[src/rtl/sa_operand_feeder.sv]
// Operand feeder for the NxN systolic array: buffers one A/B tile, then streams it with diagonal skew.
// Optional macro SA_FEED_TRANSPOSE_EN: in_b beats carry rows of B instead of columns.
module sa_operand_feeder #(
    parameter int unsigned N  = 4,
    parameter int unsigned DW = 8
) (
    input  logic            clk,
    input  logic            reset,
    input  logic            in_valid,
    output logic            in_ready,
    input  logic [N*DW-1:0] in_a,
    input  logic [N*DW-1:0] in_b,
    output logic [N*DW-1:0] a_out,
    output logic [N*DW-1:0] b_out,
    output logic [N-1:0]    a_vld,
    output logic [N-1:0]    b_vld,
    output logic            acc_clr,
    output logic            done,
    output logic            busy
);

    localparam int unsigned BW = (N > 1) ? $clog2(N) : 1;
    localparam int unsigned SW = $clog2(3 * N);
    localparam logic [BW-1:0] LAST_BEAT  = BW'(N - 1);
    localparam logic [SW-1:0] FEED_END   = SW'(2 * N - 2);
    localparam logic [SW-1:0] FLUSH_END  = SW'(3 * N - 2);

    typedef enum logic [1:0] {
        LOAD,
        FEED,
        FLUSH
    } state_t;

    state_t          state;
    logic [BW-1:0]   beat_cnt;
    logic [SW-1:0]   step_cnt;
    logic [DW-1:0]   a_buf [N][N];   // a_buf[row][col] of A
    logic [DW-1:0]   b_buf [N][N];   // b_buf[row][col] of B

    logic            fire_c;
    logic            last_beat_c;
    logic            run_nxt_c;
    logic [SW-1:0]   step_nxt_c;
    logic [N*DW-1:0] a_lane_c;
    logic [N*DW-1:0] b_lane_c;
    logic [N-1:0]    a_vld_lane_c;
    logic [N-1:0]    b_vld_lane_c;

    // Handshake and the step about to be presented after the next edge.
    always_comb begin
        fire_c      = in_valid && in_ready;
        last_beat_c = fire_c && (beat_cnt == LAST_BEAT);
        step_nxt_c  = (state == LOAD) ? '0 : step_cnt + SW'(1);
        run_nxt_c   = last_beat_c || (state == FEED) ||
                      ((state == FLUSH) && (step_cnt != FLUSH_END));
    end

    // Skewed lane values for step_nxt_c; steps past 2N-2 select nothing, so FLUSH is all-zero.
    // Step 0 only needs beat 0, which is already stored when the last beat lands (N >= 2).
    always_comb begin
        a_lane_c     = '0;
        b_lane_c     = '0;
        a_vld_lane_c = '0;
        b_vld_lane_c = '0;
        for (int i = 0; i < int'(N); i++) begin
            if (run_nxt_c && (int'(step_nxt_c) >= i) && (int'(step_nxt_c) < i + int'(N))) begin
                a_lane_c[DW*i +: DW] = a_buf[i][BW'(int'(step_nxt_c) - i)];
                b_lane_c[DW*i +: DW] = b_buf[BW'(int'(step_nxt_c) - i)][i];
                a_vld_lane_c[i]      = 1'b1;
                b_vld_lane_c[i]      = 1'b1;
            end
        end
    end

    // Control FSM, tile buffers and registered outputs.
    always_ff @(posedge clk or posedge reset) begin
        if (reset) begin
            state    <= LOAD;
            beat_cnt <= '0;
            step_cnt <= '0;
            for (int r = 0; r < int'(N); r++) begin
                for (int c = 0; c < int'(N); c++) begin
                    a_buf[r][c] <= '0;
                    b_buf[r][c] <= '0;
                end
            end
            a_out    <= '0;
            b_out    <= '0;
            a_vld    <= '0;
            b_vld    <= '0;
            acc_clr  <= 1'b0;
            done     <= 1'b0;
            busy     <= 1'b0;
            in_ready <= 1'b0;
        end else begin
            a_out   <= a_lane_c;
            b_out   <= b_lane_c;
            a_vld   <= a_vld_lane_c;
            b_vld   <= b_vld_lane_c;
            acc_clr <= last_beat_c;
            done    <= 1'b0;
            case (state)
                LOAD: begin
                    in_ready <= 1'b1;
                    busy     <= 1'b0;
                    if (fire_c) begin
                        for (int i = 0; i < int'(N); i++) begin
                            a_buf[beat_cnt][i] <= in_a[DW*i +: DW];
`ifdef SA_FEED_TRANSPOSE_EN
                            b_buf[beat_cnt][i] <= in_b[DW*i +: DW];
`else
                            b_buf[i][beat_cnt] <= in_b[DW*i +: DW];
`endif
                        end
                        if (last_beat_c) begin
                            state    <= FEED;
                            beat_cnt <= '0;
                            step_cnt <= '0;
                            in_ready <= 1'b0;
                            busy     <= 1'b1;
                        end else begin
                            beat_cnt <= beat_cnt + BW'(1);
                        end
                    end
                end
                FEED: begin
                    in_ready <= 1'b0;
                    busy     <= 1'b1;
                    step_cnt <= step_nxt_c;
                    if (step_cnt == FEED_END) begin
                        state <= FLUSH;
                    end
                end
                FLUSH: begin
                    if (step_cnt == FLUSH_END) begin
                        state    <= LOAD;
                        step_cnt <= '0;
                        done     <= 1'b1;
                        in_ready <= 1'b1;
                        busy     <= 1'b0;
                    end else begin
                        step_cnt <= step_nxt_c;
                    end
                end
                default: begin
                    state <= LOAD;
                end
            endcase
        end
    end

endmodule

[config.mk]
export PLATFORM = asap7
export DESIGN_NAME = sa_operand_feeder
export DESIGN_NICKNAME = d
export VERILOG_FILES = /design/src/rtl/sa_operand_feeder.sv
export SDC_FILE = /design/constraint.sdc
export NUM_CORES = 1
export LEC_CHECK = 0
export BUFFER_PORTS_ARGS = -buffer_cell BUFx4_ASAP7_75t_R
export CORE_ASPECT_RATIO = 0.5
export CORE_UTILIZATION = 25
export CORNER = TC
export CTS_BUF_LIST = BUFx4_ASAP7_75t_R
export CTS_CLUSTER_DIAMETER = 30
export CTS_CLUSTER_SIZE = 40
export DETAILED_ROUTE_END_ITERATION = 6
export HOLD_SLACK_MARGIN = 5.0
export SLEW_MARGIN = 20
export SYNTH_ARGS = -nofsm -noshare
export SYNTH_HDL_FRONTEND = slang
export SYNTH_SLANG_ARGS = --single-unit
[constraint.sdc]
# times in ps, capacitances in fF
create_clock -name clk -period 3230 [get_ports clk]
set_input_delay 484.5 -clock clk [delete_from_list [all_inputs] [get_ports clk]]
set_output_delay 484.5 -clock clk [all_outputs]
set_load 0.5 [all_outputs]
==> metrics.yaml, run 1 <==
cts_setup_buffers: 0
clkTransAtPathRegs_ps: 72
cts.repair.resized: 0
required_ps: 3321
finalSetupTns_ps: 0
fp.dieH_um: 23.7
grt-ovfl-total: 0
cp.arrival_ps: 849
ys_warn_count: 1
detail-route-antenna-nets: 0
fin_util: 0.284
num_vias: 15200
drive_gt1_frac: 0.291
clockRootBuffer: "BUFx4"
rows: 79
ys_types: 30
async_flop_share: 1.00
gp_congestion: 0.529
grt_setup_unrepaired: "false"
power.total_mw: 0.559
cts_buffers: 12
setup_violations: 0
coreArea_um2: 924
grt_pass1_wl_um: 8050
grt_use_total: 0.0589
drt-total-wl_um: 5360
drv_cap: 0
max_stage_delay_ps: 88
relSlewSlack: 0.204
n_fill_cell: 4061
drt_iter0_drc: 436
die_area_um2: 1070
critical_path_class: "in2reg"
drcViolationCount: 0
period_share: 0.235
drt-vias-per-instance: 7.28
clk_path_buf_depth: 3
path_cells: "BUFx4, INVx1, OR4x2, OR2x6, BUFx3, NAND2x1, OA21x2"
dr.pass1.iters: 4
htreeDepth: 1
p_sw_frac: 0.363
io_pins: 143
p_clk_frac: 0.081
crit_path_end_kind: "flip-flop"
fin_skew_ps: 15.0
r2r_start: "state[1]"
nets: 1961
cts_num_sinks: 336
p_sw_mw: 0.203
grt_max_degree: 129
wl_per_cell_um: 2.56
startpoint: "in_valid"
initial_core_util: 0.254
mostFrequentLayoutCells: "DFFASRHQNx1 (336), TIEHIx1 (336), NAND2x1 (328)"
dpl.hpwl_um: 3460
max_clock_freq_mhz: 1320
internal-power_mw: 0.356
period_needed_ps: 758
power_leakage_nw: 169
seqPwrFrac: 0.428
cts_hold_buf: 0
port_buffers: 142
seq_area_frac_synth: 0.542
irDropWorstVdd_uv: 652
synthFlopType: "DFFASRHQNx1"
slew_violations: 0
worstPathMaxFanout: 72
synth_top_area_share: 0.542
holdCritPathClass: "reg2reg"
synth_top_area_cell: "DFFASRHQNx1"
power.density_nw_per_um2: 2130
worst_hold_slack_ps: 57.0
grt_pass1_vias: 13700
worstMarginPinSlew_ps: 255
cts_tree: "done"
synth_area_per_cell_um2: 0.157
slowest_stage: "BUFx3"
finalHoldViolCount: 0
status: "completed"
diodes: 0
holdCritStartpoint: "b_buf[119]"
syn_area_um2: 235
p_comb_frac: 0.491
areaGrowthSynthToFinish_pct: 11.6
syn_inst: 1491
clk_latency_ps: 112
die_w_um: 45.3
crit_path_start_kind: "input port"
ys_seq_elements: 336
synth_area_leaders: "DFFASRHQNx1 (54%), OA21x2 (13%), NAND2x1 (12%), OA211x2 (3.2%), INVx1 (2.8%)"
synth_stat cells, types with 2 or more instances:
| cell type | instances |
|---|---|
| BUFx12f | 14 |
| AO21x1 | 72 |
| BUFx6f | 16 |
| OA211x2 | 64 |
| XNOR2x2 | 3 |
| AOI21x1 | 38 |
| AO221x1 | 32 |
| DFFASRHQNx1 | 336 |
| BUFx4f | 14 |
| OR4x1 | 3 |
| OR3x1 | 7 |
| NOR2x1 | 5 |
| BUFx2 | 56 |
| BUFx3 | 14 |
| AND2x2 | 2 |
| AOI211x1 | 2 |
| OR2x6 | 2 |
| INVx1 | 148 |
| OA21x2 | 292 |
| AND3x1 | 34 |
| NAND2x1 | 328 |
layer usage:
metal / track usage / vias up / routed length [um]
M5: 0.0148 / 0 / 225
M2: 0.130 / 8939 / 1920
M1: - / 5362 / -
M4: 0.00686 / 176 / 308
M3: 0.134 / 760 / 2910
M6: 0 / 0 / 0
M7: 0 / - / 0
cells by family (layout without fill, tap and decap cells):
family	after synthesis	in the layout	synth area share
AOI/OAI and AO/OA	503	503	0.227
DFF	336	336	0.542
and+or+nand+nor	385	385	0.145
xor gates and xnor gates	3	3	0.00205
buffers and inverters	263	331	0.0830
other	1	336	0.000186
layout make-up:
cell class / count / area, um^2 / area share
clock buffers: 13 / 1.33 / 0.00506
tie cells: 336 / 14.7 / 0.0561
clock inverters: 1 / 0.554 / 0.00211
inverters: 149 / 6.58 / 0.0251
well taps: 198 / 5.77 / 0.0220
flip-flops and latches: 336 / 127 / 0.486
repair buffers: 168 / 17.8 / 0.0680
multi-input cells: 891 / 87.9 / 0.335
power by group through the flow:
stage          sequential [mW]  combinational, mW  clock, mW
5_1_grt                  0.243              0.289     0.0488
3_5_place_dp             0.244              0.275          0
4_1_cts                  0.240              0.276     0.0461
2_1_floorplan            0.241              0.232          0
3_3_place_gp             0.244              0.271          0
6_report                 0.239              0.274     0.0452
critical path: cells and delay by family:
family          cells  cell delay, ps
simple gates        3             147
buf+inv             3             120
compound gates      1              27
final timing paths:
check | end | slack (ps) | cells after the start
max | b_buf[1] | 2472 | 7
min | b_out[15] | 57 | 2
max reg2reg | b_out[5] | 2639 | 6
min reg2reg | b_out[15] | 57 | 2
max in group asynchronous | b_out[26] | 2562 | 6
min in group asynchronous | a_out[16] | 386 | 2
flip-flops by register name, summed over array words and instances, names as in the netlist:
signal    flops
in_ready      1
b_vld         4
step_cnt      4
beat_cnt      2
a_buf       128
acc_clr       1
done          1
b_buf       128
b_out        32
state         2
busy          1
a_out        32
stage by stage:
step / setup WS (ps) / cells / cell area (um^2)
after floorplan: 1813 / 1826 / 249
after global placement: 2385 / 2071 / 259
after detailed placement: 2383 / 2076 / 259
after CTS: 2490 / 2090 / 261
after global routing: 2470 / 2092 / 262
final: 2472 / 2092 / 262
Power figures use the tool's default switching activity.
==> inputs of run 2 (changes only) <==
--- a/config.mk
+++ b/config.mk
@@ -5,6 +5,7 @@
 export SDC_FILE = /design/constraint.sdc
 export NUM_CORES = 1
 export LEC_CHECK = 0
+export ABC_AREA = 1
 export BUFFER_PORTS_ARGS = -buffer_cell BUFx4_ASAP7_75t_R
 export CORE_ASPECT_RATIO = 0.5
 export CORE_UTILIZATION = 25
==> constraint.sdc (replaced) <==
# times in ps, capacitances in fF
create_clock -name clk -period 780 [get_ports clk]
set_input_delay 117 -clock clk [delete_from_list [all_inputs] [get_ports clk]]
set_output_delay 117 -clock clk [all_outputs]
set_load 0.5 [all_outputs]
==> run 2 against run 1 <==
Sequential share of layout area shrank 2.0 points. First-iteration DRC count shrank 11%. Combinational power grew to 5.2 times the previous value. Synthesized cell count grew 3.4%. Critical endpoint is now b_out[20].
==> metrics.yaml, run 2 <==
status: "completed"
num_vias: 15300
slew_violations: 0
cts_buffers: 12
path_buf_inv: 2
max_stage_delay_ps: 107
grt_pass1_vias: 13700
cts.repair.resized: 0
crit_path_end_kind: "flip-flop"
synthTopCellsByCount: "AO21x1 (357), DFFASRHQNx1 (336), NOR2x1 (292), AOI21x1 (98), INVx1 (87)"
cp.arrival_ps: 611
grt-ovfl-total: 0
worstPathMaxFanout: 47
die_w_um: 46.0
crit_path_start_kind: "flip-flop"
critical_path_class: "reg2reg"
period_needed_ps: 524
clk_latency_ps: 112
period_share: 0.672
clockRootBuffer: "BUFx4"
diodes: 0
power.density_nw_per_um2: 9710
nets: 2010
synth_top_area_share: 0.526
drt_iter0_drc: 390
irDropWorstVdd_uv: 5190
relSlewSlack: 0.164
seq_area_frac_synth: 0.526
finalSetupTns_ps: 0
n_fill_cell: 4087
async_flop_share: 1.00
fp.dieH_um: 24.0
cp_top_family: "simple AND/OR/NAND/NOR gates"
setup_violations: 0
ys_warn_count: 1
path_cells: "NAND2x2, NAND2x2, INVx4, BUFx6f, NOR3x2, NOR3x2"
reg_top3: "a_buf: 128 flops, b_buf: 128 flops"
detail-route-antenna-nets: 0
cts_tree: "done"
grt_use_total: 0.0603
clkTransAtPathRegs_ps: 71
ys_seq_elements: 336
power.total_mw: 2.66
clk_path_buf_depth: 3
synth_most_common_cell: "AO21x1"
drt-vias-per-instance: 7.15
syn_area_um2: 242
die_area_um2: 1100
synthFlopType: "DFFASRHQNx1"
slowest_stage: "NOR3x2"
fin_skew_ps: 15.6
mostFrequentLayoutCells: "AO21x1 (357), DFFASRHQNx1 (336), TIEHIx1 (336)"
grt_pass1_wl_um: 8450
port_buffers: 142
initial_core_util: 0.252
grt_max_degree: 130
drive_gt1_frac: 0.137
drv_cap: 0
required_ps: 867
finalHoldViolCount: 0
dp.cells: 2128
rows: 81
max_clock_freq_mhz: 1910
power_leakage_nw: 162
areaGrowthSynthToFinish_pct: 12.9
multiInputGateArea_um2: 101
wl_per_cell_um: 2.65
drcViolationCount: 0
final_common_cell: "AO21x1"
syn_inst: 1541
cts_hold_buf: 0
grt_setup_unrepaired: "false"
register_area_um2: 127
cts_setup_buffers: 0
cts_num_sinks: 336
htreeDepth: 1
gp_congestion: 0.537
dpl.hpwl_um: 3650
ys_types: 33
synth_area_per_cell_um2: 0.157
synth_top_area_cell: "DFFASRHQNx1"
io_pins: 143
stdcell_count: 2146
coreArea_um2: 961
dr.pass1.iters: 4
drt-total-wl_um: 5690
holdCritPathClass: "in2async"
worstMarginPinSlew_ps: 268
synth_area_leaders: "DFFASRHQNx1 (53%), AO21x1 (13%), NOR2x1 (11%), AOI21x1 (4.7%), NAND2x1 (2.7%)"
-- run 2: report_power, final --
part / switching (mW) / total (mW) / internal [mW]
combinational: 0.807 / 1.42 / 0.611
clock: 0.152 / 0.187 / 0.0349
sequential: 0.195 / 1.05 / 0.856
total: 1.15 / 2.66 / 1.50
-- run 2: logic make-up (layout without fill, tap and decap cells) --
| kind of cell | Yosys count | after routing | synth area share |
|---|---|---|---|
| AOI/OAI and AO/OA | 529 | 529 | 0.216 |
| xor gates and xnor gates | 2 | 2 | 0.00138 |
| buffers and inverters | 207 | 274 | 0.0588 |
| DFF | 336 | 336 | 0.526 |
| other | 1 | 336 | 0.000181 |
| and+or+nand+nor | 466 | 466 | 0.198 |
-- run 2: worst paths after layout --
| check | cells after the start | slack [ps] | from | endpoint |
|---|---|---|---|---|
| max in group asynchronous | 5 | 536 | reset | b_buf[73] |
| hold reg to reg | 3 | 67 | b_buf[56] | b_out[0] |
| setup / recovery | 6 | 256 | state[0] | b_out[20] |
| min in group clk | 2 | 23 | in_a[26] | a_buf[2] |
| setup reg to reg | 6 | 256 | state[0] | b_out[20] |
| hold / removal | 2 | 9 | reset | b_vld[1] |
-- run 2: worst reg2reg max path: stages, from the launching register on --
cell and delay [ps]:
DFFASRHQNx1 97, NAND2x2 84, NAND2x2 87, INVx4 25
BUFx6f 53, NOR3x2 111, NOR3x2 47
-- run 2: layout make-up --
class / instances / area share
multi-input combinational: 997 / 0.368
tap: 203 / 0.0216
timing repair buffer: 166 / 0.0683
sequential: 336 / 0.466
inverter: 94 / 0.0161
clock inverter: 1 / 0.00203
clock buffer: 13 / 0.00485
tie: 336 / 0.0537
-- run 2: metrics by stage --
stage	hold WS [ps]	setup WS [ps]	instance area [um^2]	util
floorplan	71.8	205	257	-
global route	8.56	240	273	0.284
finish	8.62	256	273	0.284
detailed placement	74.6	272	270	0.281
CTS	22.6	257	272	0.283
global placement	75.3	276	270	0.281
-- run 2: metal layers --
layer	track usage	wire, um	vias up
M4	0.00542	290	158
M3	0.138	3110	706
M2	0.135	2090	9006
M6	0	0	0
M1	-	-	5466
M5	0.0130	196	0
M7	0	0	-
==> inputs of run 3 (changes only) <==
==> constraint.sdc (replaced) <==
# times in ps, capacitances in fF
create_clock -name clk -period 420 [get_ports clk]
set_input_delay 63 -clock clk [delete_from_list [all_inputs] [get_ports clk]]
set_output_delay 63 -clock clk [all_outputs]
set_load 0.5 [all_outputs]
==> run 3 against run 2 <==
Clock-buffer cell count did not move. Worst setup slack got worse by 240 ps. Sequential share of layout area fell by 2.4 points. Core utilization rose by 1.5 points. Combinational power rose by 92%. Die area did not move. Flip-flop and latch count did not move. Fmax rose by 30%. Global-route usage rose by 0.33 points. Non-clock buffer count rose by 189. Power rose by 89%. First-iteration DRC count fell by 23%.
==> metrics.yaml, run 3 (synthesis gave the netlist of run 2 again) <==
setup_violations: 0
grt_max_degree: 92
cts_buffers: 12
clk_path_buf_depth: 3
wl_per_cell_um: 2.56
areaGrowthSynthToFinish_pct: 19.0
critical_path_class: "reg2reg"
p_clk_frac: 0.069
initial_core_util: 0.252
die_area_um2: 1100
drt-vias-per-instance: 7.04
die_w_um: 46.0
clockRootBuffer: "BUFx4"
coreArea_um2: 961
final_common_cell: "AO21x1"
p_sw_mw: 2.18
seqPwrFrac: 0.387
dpl.hpwl_um: 4020
drt_iter0_drc: 300
period_share: 0.957
rows: 81
detail-route-antenna-nets: 0
holdCritPathClass: "in2reg"
finalHoldViolCount: 0
drv_cap: 0
drt-total-wl_um: 5970
grt-ovfl-total: 0
grt_pass1_vias: 14700
power.total_mw: 5.03
p_sw_frac: 0.433
status: "completed"
internal-power_mw: 2.85
drive_gt1_frac: 0.213
cts.repair.resized: 0
reg_top3: "a_buf: 128 flops, b_buf: 128 flops"
power.density_nw_per_um2: 17400
worstPathMaxFanout: 87
grt_pass1_wl_um: 8890
drcViolationCount: 0
cts_num_sinks: 336
irDropWorstVdd_uv: 5690
clkTransAtPathRegs_ps: 71
fp.dieH_um: 24.0
fin_skew_ps: 12.4
max_clock_freq_mhz: 2490
power_leakage_nw: 179
dr.pass1.iters: 4
cp.arrival_ps: 489
relSlewSlack: 0.322
period_needed_ps: 402
crit_path_start_kind: "flip-flop"
crit_path_end_kind: "flip-flop"
io_pins: 143
mostFrequentLayoutCells: "AO21x1 (357), DFFASRHQNx1 (336), TIEHIx1 (336)"
num_vias: 16400
worstMarginPinSlew_ps: 217
nets: 2199
clk_latency_ps: 107
grt_use_total: 0.0637
cts_tree: "done"
port_buffers: 142
p_comb_frac: 0.544
diodes: 0
grt_setup_unrepaired: "false"
required_ps: 507
slew_violations: 0
finalSetupTns_ps: 0
gp_congestion: 0.535
htreeDepth: 1
run 3: cell count changes in the layout (fill, tap and decap cells not counted), sizes merged:
| cell | previous run | this run |
|---|---|---|
| BUF | 179 | 368 |
run 3: routing by layer:
metal,GRT usage,wire (um),vias up
M1,-,-,5849
M2,0.143,2160,9566
M3,0.146,3260,874
M4,0.00646,372,159
M5,0.0114,175,0
M6,0,0,0
M7,0,0,-
run 3: through the flow:
| stage | util | std cells | hold slack, ps | setup WS, ps | instance area (um^2) |
|---|---|---|---|---|---|
| final | 0.300 | 2335 | 8.80 | 18.2 | 288 |
| after global routing | 0.300 | 2335 | 5.35 | 0.578 | 288 |
| after CTS | 0.297 | 2303 | 5.66 | 41.2 | 286 |
| after detailed placement | 0.285 | 2157 | 74.8 | 51.5 | 274 |
| after global placement | 0.285 | 2157 | 74.7 | 52.4 | 274 |
| after floorplan | - | 1876 | 70.9 | 56.3 | 257 |
run 3: worst paths after layout:
kind	start	cells past startpoint	to	slack, ps
max	state[0]	7	b_out[21]	18
max reg2reg	state[0]	7	b_out[21]	18
min	in_a[10]	4	a_buf[18]	9
max in group asynchronous	reset	6	b_buf[80]	264
min reg2reg	a_buf[101]	3	a_out[5]	67
min in group asynchronous	reset	5	a_buf[94]	19
run 3: area by class of cell:
cell class              count  area [um^2]
clock buffers              13         1.33
clock inverters             1        0.554
fillers                  4282          673
inverters                  94         4.45
multi-input cells         997          101
flip-flops and latches    336          127
well taps                 203         5.92
tie cells                 336         14.7
repair buffers            355         33.4
run 3: repair_timing:
| action | in CTS | in global routing |
|---|---|---|
| endpoints found under the hold margin | 314 | 63 |
| setup buffers | 0 | 4 |
| setup endpoints to repair | 0 | 15 |
| hold buffers | 132 | 28 |
run 3: power by group through the flow:
stage | Sequential [mW] | Clock [mW] | Combinational (mW)
finish | 1.95 | 0.348 | 2.73
global route | 1.98 | 0.378 | 2.87
CTS | 1.95 | 0.355 | 2.73
detailed placement | 1.98 | 0 | 2.70
global placement | 1.98 | 0 | 2.69
floorplan | 1.93 | 0 | 2.25
run 3: worst max-delay path, stage by stage (launching register included):
cell and delay [ps]:
DFFASRHQNx1 92, NAND2x2 44, NAND2x1 34, BUFx24 44, OR2x2 53, AOI21x1 18, NOR2x1 25, NOR3x2 16
